`src/rtl/pipe_ctrl_pkg.sv`:
```
// Shared constants and types for the pipeline control unit.
package pipe_ctrl_pkg;

  // Core-wide encodings used by every stage.
  localparam logic        STOP      = 1'b1;
  localparam logic        RST_EN    = 1'b1;
  localparam logic [31:0] ZERO_WORD = 32'h0000_0000;

  // Bit positions inside the STALL vector.
  localparam int STG_PC  = 0;
  localparam int STG_IF  = 1;
  localparam int STG_ID  = 2;
  localparam int STG_EX  = 3;
  localparam int STG_MEM = 4;
  localparam int STG_WB  = 5;

  // A stall request stops its own stage and every stage upstream of it.
  localparam logic [5:0] STALL_NONE = 6'b000000;
  localparam logic [5:0] STALL_IF   = 6'b000011;
  localparam logic [5:0] STALL_ID   = 6'b000111;
  localparam logic [5:0] STALL_EX   = 6'b001111;
  localparam logic [5:0] STALL_MEM  = 6'b011111;

  typedef enum logic {
    RUN  = 1'b0,
    PEND = 1'b1
  } pipe_ctrl_state_t;

  // Deepest requesting stage wins; WB is never stopped.
  function automatic logic [5:0] stall_merge(input logic if_req, input logic id_req,
                                             input logic ex_req, input logic mem_req);
    logic [5:0] s;
    s = STALL_NONE;
    if (mem_req)     s = STALL_MEM;
    else if (ex_req) s = STALL_EX;
    else if (id_req) s = STALL_ID;
    else if (if_req) s = STALL_IF;
    return s;
  endfunction

endpackage

```
`src/rtl/pipe_ctrl_if.sv`:
```
// Bundle between the pipeline stages and the control unit.
// EXC_NEW_PC is meaningful only in a cycle where EXC_VALID=1; there is no
// back-pressure on it -- the control unit either flushes that same cycle or
// latches the target, so the MEM stage may present an exception for a single
// cycle and never needs to wait for an acknowledge.
interface pipe_ctrl_if #(
  parameter int CNT_W = 32
);
  import pipe_ctrl_pkg::*;

  logic             IF_STALL_REQ;
  logic             ID_STALL_REQ;
  logic             EX_STALL_REQ;
  logic             MEM_STALL_REQ;
  logic             EXC_VALID;
  logic [31:0]      EXC_NEW_PC;
  logic             PERF_CLR;
  logic [5:0]       STALL;
  logic             FLUSH;
  logic [31:0]      NEW_PC;
  logic [CNT_W-1:0] STALL_CNT;
  logic             STALL_TIMEOUT;
  pipe_ctrl_state_t state;

  modport master (
    output IF_STALL_REQ, ID_STALL_REQ, EX_STALL_REQ, MEM_STALL_REQ,
    output EXC_VALID, EXC_NEW_PC, PERF_CLR,
    input  STALL, FLUSH, NEW_PC, STALL_CNT, STALL_TIMEOUT, state
  );

  modport slave (
    input  IF_STALL_REQ, ID_STALL_REQ, EX_STALL_REQ, MEM_STALL_REQ,
    input  EXC_VALID, EXC_NEW_PC, PERF_CLR,
    output STALL, FLUSH, NEW_PC, STALL_CNT, STALL_TIMEOUT, state
  );

endinterface

```
`src/rtl/pipe_ctrl_stall_watchdog.sv`:
```
// Stall performance counter and consecutive-stall watchdog.
module stall_watchdog
  import pipe_ctrl_pkg::*;
#(
  parameter int TIMEOUT_CYCLES = 1024,
  parameter int CNT_W          = 32
) (
  input  logic             clk,
  input  logic             rst,
  input  logic             stalled,
  input  logic             flush,
  input  logic             clr,
  output logic [CNT_W-1:0] stall_cnt,
  output logic             stall_timeout
);

  // run_len never needs to exceed TIMEOUT_CYCLES-1, it parks there once reached.
  localparam int               RL_W    = (TIMEOUT_CYCLES > 2) ? $clog2(TIMEOUT_CYCLES) : 1;
  localparam logic [RL_W-1:0]  RL_LAST = RL_W'(TIMEOUT_CYCLES - 1);
  localparam logic [CNT_W-1:0] CNT_MAX = '1;

  logic [RL_W-1:0] run_len;

  // Length of the current unbroken stall run, restarted by any idle or flush cycle.
  always_ff @(posedge clk) begin
    if (rst == RST_EN) begin
      run_len <= '0;
    end else if (!stalled || flush) begin
      run_len <= '0;
    end else if (run_len != RL_LAST) begin
      run_len <= run_len + 1'b1;
    end
  end

  // Saturating count of cycles in which the PC was held; clear beats increment.
  always_ff @(posedge clk) begin
    if (rst == RST_EN) begin
      stall_cnt <= '0;
    end else if (clr) begin
      stall_cnt <= '0;
    end else if (stalled && (stall_cnt != CNT_MAX)) begin
      stall_cnt <= stall_cnt + 1'b1;
    end
  end

  // Sticky timeout flag; clear beats a simultaneous set.
  always_ff @(posedge clk) begin
    if (rst == RST_EN) begin
      stall_timeout <= 1'b0;
    end else if (clr) begin
      stall_timeout <= 1'b0;
    end else if (stalled && !flush && (run_len == RL_LAST)) begin
      stall_timeout <= 1'b1;
    end
  end

endmodule

```
`src/rtl/pipe_ctrl.sv`:
```
// Pipeline control: merges stall requests, sequences exception flushes
// (deferring them behind a MEM stall) and hosts the stall watchdog.
module pipe_ctrl
  import pipe_ctrl_pkg::*;
#(
  parameter int TIMEOUT_CYCLES = 1024,
  parameter int CNT_W          = 32
) (
  input  logic     CLK,
  input  logic     RST,
  pipe_ctrl_if.slave bus
);

  pipe_ctrl_state_t state;
  logic [31:0]      pend_pc;
  logic [5:0]       stall;
  logic             flush;
  logic [31:0]      new_pc;

  // Same-cycle stall/flush decision so a load-use stall needs no extra cycle.
  always_comb begin
    stall  = STALL_NONE;
    flush  = 1'b0;
    new_pc = ZERO_WORD;
    if (RST != RST_EN) begin
      case (state)
        RUN: begin
          if (bus.EXC_VALID && !bus.MEM_STALL_REQ) begin
            flush  = 1'b1;
            new_pc = bus.EXC_NEW_PC;
          end else begin
            // An exception blocked by MEM still yields the MEM stall pattern here.
            stall = stall_merge(bus.IF_STALL_REQ, bus.ID_STALL_REQ,
                                bus.EX_STALL_REQ, bus.MEM_STALL_REQ);
          end
        end
        PEND: begin
          if (bus.MEM_STALL_REQ) begin
            stall = STALL_MEM;
          end else begin
            flush  = 1'b1;
            new_pc = pend_pc;
          end
        end
        default: begin
          stall = STALL_NONE;
        end
      endcase
    end
  end

  // Exception sequencer: park the first target while MEM is stalled, release on drop.
  always_ff @(posedge CLK) begin
    if (RST == RST_EN) begin
      state   <= RUN;
      pend_pc <= ZERO_WORD;
    end else begin
      case (state)
        RUN: begin
          if (bus.EXC_VALID && bus.MEM_STALL_REQ) begin
            state   <= PEND;
            pend_pc <= bus.EXC_NEW_PC;
          end
        end
        PEND: begin
          if (!bus.MEM_STALL_REQ) begin
            state   <= RUN;
            pend_pc <= ZERO_WORD;
          end
        end
        default: begin
          state <= RUN;
        end
      endcase
    end
  end

  assign bus.STALL  = stall;
  assign bus.FLUSH  = flush;
  assign bus.NEW_PC = new_pc;
  assign bus.state  = state;

  // Every nonzero STALL encoding stops the PC, so one "stalled" bit serves both
  // the PC-stall counter and the nonzero-STALL watchdog.
  stall_watchdog #(
    .TIMEOUT_CYCLES(TIMEOUT_CYCLES),
    .CNT_W         (CNT_W)
  ) u_watchdog (
    .clk          (CLK),
    .rst          (RST),
    .stalled      (stall[STG_PC] == STOP),
    .flush        (flush),
    .clr          (bus.PERF_CLR),
    .stall_cnt    (bus.STALL_CNT),
    .stall_timeout(bus.STALL_TIMEOUT)
  );

endmodule

```
`src/flat_wrapper.sv`:
```
// flat-port wrapper written by rule: the top's interface ports become plain ports
module pipe_ctrl_flat import pipe_ctrl_pkg::*;
#(
  parameter int TIMEOUT_CYCLES = 1024,
  parameter int CNT_W          = 32
)
  (CLK, RST, bus_IF_STALL_REQ, bus_ID_STALL_REQ, bus_EX_STALL_REQ, bus_MEM_STALL_REQ, bus_EXC_VALID, bus_EXC_NEW_PC, bus_PERF_CLR, bus_STALL, bus_FLUSH, bus_NEW_PC, bus_STALL_CNT, bus_STALL_TIMEOUT, bus_state);
  pipe_ctrl_if #(.CNT_W(CNT_W)) bus_i ();
  input  logic CLK;
  input  logic RST;
  input wire logic [$bits(bus_i.IF_STALL_REQ)-1:0] bus_IF_STALL_REQ;
  input wire logic [$bits(bus_i.ID_STALL_REQ)-1:0] bus_ID_STALL_REQ;
  input wire logic [$bits(bus_i.EX_STALL_REQ)-1:0] bus_EX_STALL_REQ;
  input wire logic [$bits(bus_i.MEM_STALL_REQ)-1:0] bus_MEM_STALL_REQ;
  input wire logic [$bits(bus_i.EXC_VALID)-1:0] bus_EXC_VALID;
  input wire logic [$bits(bus_i.EXC_NEW_PC)-1:0] bus_EXC_NEW_PC;
  input wire logic [$bits(bus_i.PERF_CLR)-1:0] bus_PERF_CLR;
  output wire logic [$bits(bus_i.STALL)-1:0] bus_STALL;
  output wire logic [$bits(bus_i.FLUSH)-1:0] bus_FLUSH;
  output wire logic [$bits(bus_i.NEW_PC)-1:0] bus_NEW_PC;
  output wire logic [$bits(bus_i.STALL_CNT)-1:0] bus_STALL_CNT;
  output wire logic [$bits(bus_i.STALL_TIMEOUT)-1:0] bus_STALL_TIMEOUT;
  output wire logic [$bits(bus_i.state)-1:0] bus_state;
  assign bus_i.IF_STALL_REQ = bus_IF_STALL_REQ;
  assign bus_i.ID_STALL_REQ = bus_ID_STALL_REQ;
  assign bus_i.EX_STALL_REQ = bus_EX_STALL_REQ;
  assign bus_i.MEM_STALL_REQ = bus_MEM_STALL_REQ;
  assign bus_i.EXC_VALID = bus_EXC_VALID;
  assign bus_i.EXC_NEW_PC = bus_EXC_NEW_PC;
  assign bus_i.PERF_CLR = bus_PERF_CLR;
  assign bus_STALL = bus_i.STALL;
  assign bus_FLUSH = bus_i.FLUSH;
  assign bus_NEW_PC = bus_i.NEW_PC;
  assign bus_STALL_CNT = bus_i.STALL_CNT;
  assign bus_STALL_TIMEOUT = bus_i.STALL_TIMEOUT;
  assign bus_state = bus_i.state;
  pipe_ctrl #(.TIMEOUT_CYCLES(TIMEOUT_CYCLES), .CNT_W(CNT_W)) u_core (.CLK(CLK), .RST(RST), .bus(bus_i));
endmodule
```
`config.mk`:
```
export PLATFORM = asap7
export DESIGN_NAME = pipe_ctrl_flat
export DESIGN_NICKNAME = d
export VERILOG_FILES = /design/src/rtl/pipe_ctrl_pkg.sv /design/src/rtl/pipe_ctrl_if.sv /design/src/rtl/pipe_ctrl_stall_watchdog.sv /design/src/rtl/pipe_ctrl.sv /design/src/flat_wrapper.sv
export SDC_FILE = /design/constraint.sdc
export NUM_CORES = 1
export LEC_CHECK = 0
export BUFFER_PORTS_ARGS = -buffer_cell BUFx2_ASAP7_75t_R
export CAP_MARGIN = 20
export CORE_ASPECT_RATIO = 0.75
export CORE_MARGIN = 2
export CORE_UTILIZATION = 61
export CORNER = TC
export CTS_BUF_LIST = BUFx2_ASAP7_75t_R
export DETAILED_ROUTE_END_ITERATION = 8
export GPL_TIMING_DRIVEN = 0
export PLACE_DENSITY = 0.89
export SYNTH_ARGS = -nofsm -noshare
export SYNTH_HDL_FRONTEND = slang
export SYNTH_SLANG_ARGS = --single-unit
export TNS_END_PERCENT = 50
```
`constraint.sdc`:
```
# times in ps, capacitances in fF
create_clock -name CLK -period 485 [get_ports CLK]
set_input_delay 97 -clock CLK [delete_from_list [all_inputs] [get_ports CLK]]
set_output_delay 97 -clock CLK [all_outputs]
set_load 1 [all_outputs]
```
## Yosys cells after proc, flatten, opt, wreduce, memory -nomap -nowiden

Index checks and enable logic that the tools add are counted.

- Input port bits: 40
- Bits in latches: 0
- Bits in writable memories: 0
- Memories kept: 0
- Word-level logic and storage cells: 47
- Memory bits (read-only): 0
- Output and inout port bits: 73
- Register bits after elaboration: 76

- Eq/ne operators: 5
- Add/sub/neg operators: 2
- Reductions and logical operators: 12
- Muxes and demuxes: 22
- Bitwise logic cells: 1
- Multiply operators: 0
- Order comparisons: 0
- Divide/modulo/power cells: 0
- Shift operators: 0

Operators by type and width:

| kind | count |
|---|---|
| $mux 32 | 5 |
| $pmux 32 s2 | 2 |
| $add 32x1->32 const B | 1 |
| $ne 32x32->1 const B | 1 |
| $mux 6 | 5 |
| $pmux 6 s2 | 1 |
| $add 10x1->10 const B | 1 |
| $eq 10x10->1 const B | 1 |
| $ne 10x10->1 const B | 1 |
| $logic_and 1x1->1 | 5 |
| $mux 1 | 5 |
| $mux 5 | 1 |
| $pmux 1 s2 | 2 |
| $reduce_or 2->1 | 2 |
| $logic_not 1->1 | 3 |
| $mux 2 | 1 |
| $ne 2x1->1 const B | 1 |
| $ne 2x2->1 const B | 1 |
| $reduce_and 2->1 | 1 |
| $logic_or 1x1->1 | 1 |
| $not 1->1 | 1 |

## Depth between registers and ports, before layout

Gate-level depths: netlist of run 1.

- Word-level depth: 10
- Depth in mapped cells: 8
- Gate-level depth less buffers: 7

## Hierarchy

Synthesis of run 1 repeated with hierarchy kept, for this count alone.

- Cell total of the unflattened synthesis: 488
- Area, all modules: 61.878 um^2

Modules (own cells, without submodules):

| module | sequential area each (um^2) | times used | cells each | area each (um^2) |
|---|---|---|---|---|
| stall_watchdog | 12.539 | 1 | 248 | 32.222 |
| pipe_ctrl | 9.623 | 1 | 240 | 29.656 |

## Worst setup path before layout of run 1

No wires, ideal clock.

- Path type: input-to-output
- Start: input RST
- End: output bus_STALL[0]
- Stages on the path: 6
- Data arrival time: 287.2 ps
- Buffers on the path: 3
- Data required time: 388.0 ps
- Path slack: 100.8 ps
- Cells stage by stage: BUFx2 -> INVx1 -> NAND3x1 -> INVx1 -> BUFx2 -> BUFx2

- Cells in the longest elaborated chain, start to end: 1

Ends and longest elaborated chain:

| item | RTL line | RTL |
|---|---|---|
| start: declaration | flat_wrapper.sv:10 | `input logic RST;` |
| $mux 6 | pipe_ctrl.sv:25 | `if (RST != RST_EN) begin` |
| end: declaration | flat_wrapper.sv:18 | `output wire logic [$bits(bus_i.STALL)-1:0] bus_STALL;` |

Every way passes these cells.

## Final worst setup path of run 1

- Start: register u_core.state, in the netlist u_core.bus.state
- End: output bus_STALL[1]

- Cells in the longest elaborated chain, start to end: 3

Ends and longest elaborated chain:

| item | RTL line | RTL |
|---|---|---|
| start: declaration | pipe_ctrl.sv:14 | `pipe_ctrl_state_t state;` |
| start signal: assignment | pipe_ctrl.sv:55 | `state <= RUN;` |
| start signal: assignment | pipe_ctrl.sv:61 | `state <= PEND;` |
| start signal: assignment | pipe_ctrl.sv:67 | `state <= RUN;` |
| $not 1->1 | pipe_ctrl.sv:26 | `case (state)` |
| $pmux 6 s2 * | pipe_ctrl.sv:26 |  |
| $mux 6 * | pipe_ctrl.sv:25 |  |

Mark *: on every way between the ends. The rest lies on a longest branch, timed or not.

==> impl_metrics.toml, run 1 <==
[logic_synthesis]
synthCells = 518
yosysTopAreaCell = "DFFHQNx1"
seq_area_frac_synth = 0.359
yosysUniqueCellTypes = 29
synth_seq_cells = 76
postSynth.asyncResetShare = 0
yosysTopAreaCellShare = 0.359
synthesis.area_um2 = 61.7
yosysWarnings = 1
ys_top_cells_by_area = "DFFHQNx1 36%, AOI21x1 6.6%, AND2x2 6.5%"
syn_avg_cell_area_um2 = 0.119
synth_ff_type = "DFFHQNx1"
syn_nets = 558

[cts]
cts_max_level = 3
clk_path_buf_depth = 2
clk_pin_slew_worst_paths_ps = 39
cts_tree = "done"
clock_latency_ps = 66
postCtsSetupRepairBufs = 0
clkSinkCount = 76
holdBufCountCts = 0
root_buffer = "BUFx2"
cts_buffers = 9

[routing]
drt_iter0_markers = 101
vias = 5118
drt.antenna.violating_nets = 0
dr.pass1.iters = 4
via_per_inst = 7.25
wl_mm = 1.46
wl_per_cell_um = 2.07
drc = 0

[placed_design]
dp_hpwl_mm = 1.14
portBuffers = 110
gp_routability_congestion = 0.569

[run]
drv_cap = 0

[grt]
grt_max_degree = 13
grtUsageTotal = 0.0883
grt_pass1_vias = 4688
gr-total-overflow = 0
grt_pass1_wl_mm = 2.31

[floorplan]
die_h_um = 12.7
rows = 31
start_util = 0.638
die_w_um = 15.6
core_um2 = 96.7
die-area_um2 = 198
ioPinCount = 113

[sta]
post-route-period-util = 0.955
hold_ws_ps = 49.4
rsz0062_at_grt = "false"
maxSlewViolCount = 0
relSlewSlack = 0.752
hold_viol = 0
setup-tns-final_ps = 0
setup-violations-final = 0
fin_skew_ps = 6.35
worstMarginPinSlew_ps = 79.2
fin_crit_ps = 463
fmax_ghz = 2.16

[setup_path]
worstPathArrival_ps = 366
cp.required_ps = 388
r2r-end = "u_core.u_watchdog.stall_cnt[27]$_SDFFE_PP0P_"
r2r_slack_ps = 143
timing_worst_setup_path_type = "flop to output port"
r2r-start = "u_core.u_watchdog.stall_cnt[1]$_SDFFE_PP0P_"
crit_path_end_kind = "output port"
cp-start-kind = "flop"
critPathMaxFanout = 11
rr_worst_depth = 6

[power]
p_per_area_mw_per_mm2 = 4530
max-vdd-ir-drop_mv = 1.38
finalPower_mw = 0.330
leakage_nw = 68.4

[finish]
num_antenna_cells = 0
drive_gt1_frac = 0.385
seqCellArea_um2 = 22.2
n_fill_cell = 509
multi_input_area_um2 = 33.7
layout.nets = 679
area_growth_pct = 17.9
utilization = 0.752

[hold_path]
hold_class = "flop to flop"
holdPathStages = 1
hold_start = "u_core.u_watchdog.run_len[9]$_SDFFE_PP0P_"
whs_endpoint = "u_core.u_watchdog.run_len[8]$_SDFFE_PP0P_"

[status]
outcome = "finished, final reports clean"
## sequential cells by signal, indices dropped and copies added (netlist names)
name and count:
u_core.pend_pc 32, u_core.u_watchdog.stall_cnt 32, u_core.u_watchdog.run_len 10, u_core.bus.state 1
u_core.u_watchdog.stall_timeout 1
## routing by layer
metal	up-vias	global-route usage	wire (um)
M1	2000	-	-
M5	0	0.0321	77
M3	386	0.164	667
M7	-	0	0
M2	2651	0.195	516
M6	0	0	0
M4	81	0.0413	203
## final cells by class
class                           instances  share of cell area
Tie cell                                1            0.000601
Clock buffer                            9             0.00901
Buffer                                 37              0.0373
Tap cell                               62              0.0248
Timing Repair Buffer                  110               0.110
Sequential cell                        76               0.304
Clock inverter                          7             0.00601
Multi-Input combinational cell        330               0.463
Inverter                               74              0.0449
## where the power goes
group / leakage (nW) / total, mW / internal [mW] / switching [mW]
Clock: 1.02 / 0.0883 / 0.0228 / 0.0655
Combinational: 50.6 / 0.0494 / 0.0216 / 0.0278
Sequential: 16.8 / 0.192 / 0.189 / 0.00295
## layout by cell type, fill, tap and decap left out, types with 8 or more instances in the layout
| cell type | count |
|---|---|
| OR2x2 | 9 |
| AO32x1 | 32 |
| AND2x2 | 46 |
| AOI21x1 | 35 |
| OAI21x1 | 11 |
| OA211x2 | 10 |
| DFFHQNx1 | 76 |
| BUFx2 | 155 |
| INVx2 | 8 |
| NAND2x1 | 44 |
| OR3x1 | 46 |
| OR4x1 | 24 |
| AND3x1 | 21 |
| INVx1 | 72 |
| NOR2x1 | 13 |
## through the flow
| step | cell area (um2) | setup slack, ps | instances |
|---|---|---|---|
| 4_1_cts | 72.7 | 12.7 | 706 |
| 5_1_grt | 72.8 | 5.21 | 706 |
| 3_5_place_dp | 71.5 | 27.6 | 690 |
| 3_3_place_gp | 71.5 | 30.6 | 690 |
| 6_report | 72.8 | 21.9 | 706 |
| 2_1_floorplan | 61.7 | 101 | 518 |
## critical path, cell delays in order (launching register included)
cell      delay (ps)
DFFHQNx1          73
INVx2             28
OR5x1             53
NAND3x2           35
INVx2             24
BUFx2             37
BUFx2             26
BUFx2             19
## repair_timing
action,in CTS,in global routing
hold endpoints to repair,0,0
resized for setup,1,1
pin swaps,0,0
setup endpoints to repair,1,2
## cells by family after synthesis
logic type,count (synthesis),share of synthesized area
AND/OR/NAND/NOR,218,0.325
buffers and inverters,111,0.0966
AO/OA/AOI/OAI,100,0.187
flip-flops,76,0.359
XOR/XNOR,12,0.0319
other,1,0.000709
## how the worst max path moves through the flow
| stage | start | to | slack (ps) | depth (start not counted) |
|---|---|---|---|---|
| after floorplan | RST | bus_STALL[0] | 101 | 6 |
| after global placement | bus_MEM_STALL_REQ | bus_STALL[0] | 31 | 8 |
| after detailed placement | bus_MEM_STALL_REQ | bus_STALL[1] | 28 | 8 |
| after CTS | u_core.bus.state$_SDFF_PP0_ | bus_STALL[1] | 13 | 7 |
| after global routing | u_core.bus.state$_SDFF_PP0_ | bus_STALL[1] | 5 | 7 |
| final | u_core.bus.state$_SDFF_PP0_ | bus_STALL[1] | 22 | 7 |
## cells in the mapped netlist, types with 11 or more instances
cell type  number
AOI21x1        35
AO32x1         32
NAND2x1        44
OR3x1          46
OAI21x1        11
AND2x2         46
OR4x1          24
NOR2x1         13
BUFx2          36
AND3x1         21
INVx1          73
DFFHQNx1       76
(Power assumes the default switching activity.)
==> inputs of run 2 (changes only) <==
PLACE_DENSITY = 0.95   (was 0.89)
SYNTH_HIERARCHICAL = 1   (was not set)
SYNTH_MINIMUM_KEEP_SIZE = 0   (was not set)
==> run 2 against run 1 <==
Design area rose by 0.10%. Clock power increased by 0.7%. First-iteration DRC count grew 71%. Global-route usage is 0.14 points higher. Sequential share of layout area hardly changed. Wire length grew 1.8%. Largest power group unchanged. Highest routed layer unchanged.
==> impl_metrics.toml, run 2 <==
[finish]
num_antenna_cells = 0
area_growth_pct = 17.7
top_regs = "u_core/pend_pc x32, u_core/u_watchdog/stall_cnt x32, u_core/u_watchdog/run_len x10"
final_common_cell = "BUFx2"
layout.nets = 650
final_cell_mix = "141 x BUFx2, 76 x DFFHQNx1, 46 x OR3x1"
drive_gt1_frac = 0.342

[logic_synthesis]
ys_top_cells_by_count = "76 x DFFHQNx1, 46 x OR3x1, 45 x INVx1, 41 x AOI21x1, 41 x NOR2x1"
synth_seq_cells = 76
yosysWarnings = 34
yosysUniqueCellTypes = 34
yosysTopAreaCell = "DFFHQNx1"
yosysTopAreaCellShare = 0.358
ys_top_cells_by_area = "DFFHQNx1 36%, AOI21x1 7.7%, OR3x1 6.5%"
seq_area_frac_synth = 0.358
synth_ff_type = "DFFHQNx1"
syn_nets = 528
synthesis.area_um2 = 61.9
synthCells = 488
syn_avg_cell_area_um2 = 0.127
synth_most_common_cell = "DFFHQNx1"
postSynth.asyncResetShare = 0

[cts]
cts-resized-gates = 0
root_buffer = "BUFx2"
clk_path_buf_depth = 2
postCtsSetupRepairBufs = 0
clk_pin_slew_worst_paths_ps = 40
holdBufCountCts = 0
clock_latency_ps = 67
cts_buffers = 9
cts_tree = "done"
clkSinkCount = 76
cts_max_level = 3

[grt]
grt_pass1_wl_mm = 2.36
grt_max_degree = 13
gr-total-overflow = 0
grt_pass1_vias = 4711
grtUsageTotal = 0.0896

[power]
p_per_area_mw_per_mm2 = 4540
finalPower_mw = 0.331
leakage_nw = 65.2
max-vdd-ir-drop_mv = 1.31

[floorplan]
die-area_um2 = 199
die_h_um = 12.7
start_util = 0.640
core_um2 = 96.7
ioPinCount = 113
rows = 31
die_w_um = 15.6

[setup_path]
crit_path_end_kind = "output port"
slowest_stage = "DFFHQNx1"
cp.required_ps = 388
cp-start-kind = "flop"
path_common_cell = "BUFx2"
slowest_delay_ps = 80
critPathMaxFanout = 10
timing_worst_setup_path_type = "flop to output port"
crit_chain = "NOR2x1 > BUFx2 > AO32x1 > BUFx2"
worstPathArrival_ps = 309

[placed_design]
dp_hpwl_mm = 1.17
gp_routability_congestion = 0.589
portBuffers = 111

[hold_path]
hold_class = "input pin to flop"

[sta]
fin_skew_ps = 7.06
maxSlewViolCount = 0
worstMarginPinSlew_ps = 96.9
rsz0062_at_grt = "false"
fmax_ghz = 2.46
fin_crit_ps = 406
setup-tns-final_ps = 0
post-route-period-util = 0.837
relSlewSlack = 0.697
setup-violations-final = 0
hold_viol = 0
hold_ws_ps = 48.6

[status]
outcome = "finished, final reports clean"

[routing]
dr.pass1.iters = 4
via_per_inst = 7.64
top_layer = "M5"
drt.antenna.violating_nets = 0
drt_iter0_markers = 173
wl_m4_um = 197
wl_per_cell_um = 2.20
drc = 0
m3_length_um = 685
wl_mm = 1.49
m2_length_um = 538
vias = 5165

[run]
drv_cap = 0
## run 2: cell types whose count changed after synthesis, sizes merged, moves of 8 or more
cell and change:
AND2 -40, INV -29, NOR2 +28, NOR3 +9, OR4 -9, OA21 +8, XNOR2 -8
## run 2: worst max-delay path: cells and delay by family, from the launching register on
| family | cells | cell delay (ps) |
|---|---|---|
| AO/OA/AOI/OAI | 1 | 38 |
| buffers and inverters | 2 | 70 |
| flip-flops | 1 | 80 |
| AND/OR/NAND/NOR | 1 | 50 |
## run 2: metal layers
layer / vias up / GRT usage
M4: 80 / 0.0443
M6: 0 / 0
M7: - / 0
M1: 1970 / -
M3: 406 / 0.167
M2: 2709 / 0.199
M5: 0 / 0.0284
## run 2: cell type report
class / instances / area, um2
multi-input cells: 328 / 34.3
fillers: 478 / 23.9
flip-flops and latches: 76 / 22.2
repair buffers: 111 / 8.09
plain buffers: 38 / 3.44
inverters: 45 / 1.97
well taps: 62 / 1.81
clock buffers: 10 / 0.729
clock inverters: 5 / 0.350
tie cells: 1 / 0.0437
## run 2: final timing paths
check | cells after the start | slack [ps] | startpoint | to
worst max-delay path | 4 | 79 | u_core/bus.state$_SDFF_PP0_ | bus_NEW_PC[5]
worst max register to register | 7 | 123 | u_core/bus.state$_SDFF_PP0_ | u_core/u_watchdog/stall_cnt[22]$_SDFFE_PP0P_
worst min-delay path | 3 | 49 | bus_EXC_NEW_PC[28] | u_core/pend_pc[28]$_SDFFE_PP0P_
worst min register to register | 1 | 59 | u_core/u_watchdog/stall_cnt[15]$_SDFFE_PP0P_ | u_core/u_watchdog/stall_cnt[15]$_SDFFE_PP0P_
## run 2: metrics by stage
step           cells  instance area [um2]  setup WS (ps)  utilization
6_report         676                 72.9           78.9        0.753
4_1_cts          676                 72.9           82.9        0.753
5_1_grt          676                 72.9           63.6        0.753
3_3_place_gp     661                 71.8           66.3        0.742
3_5_place_dp     661                 71.8           61.8        0.742
2_1_floorplan    488                 61.9            119            -
## run 2: cells by family (layout without fill, tap and decap cells)
group / after synthesis / count (layout) / synth area share
AO/OA/AOI/OAI: 122 / 122 / 0.234
XOR/XNOR: 4 / 4 / 0.0104
buffers and inverters: 83 / 209 / 0.0874
flip-flops: 76 / 76 / 0.358
other: 1 / 1 / 0.000707
AND/OR/NAND/NOR: 202 / 202 / 0.309
## run 2: power breakdown
group | switching [mW] | internal, mW | leakage [nW]
logic | 0.0283 | 0.0215 | 47.4
clock network | 0.0645 | 0.0244 | 1.04
registers | 0.00312 | 0.189 | 16.7
total | 0.0960 | 0.235 | 65.2
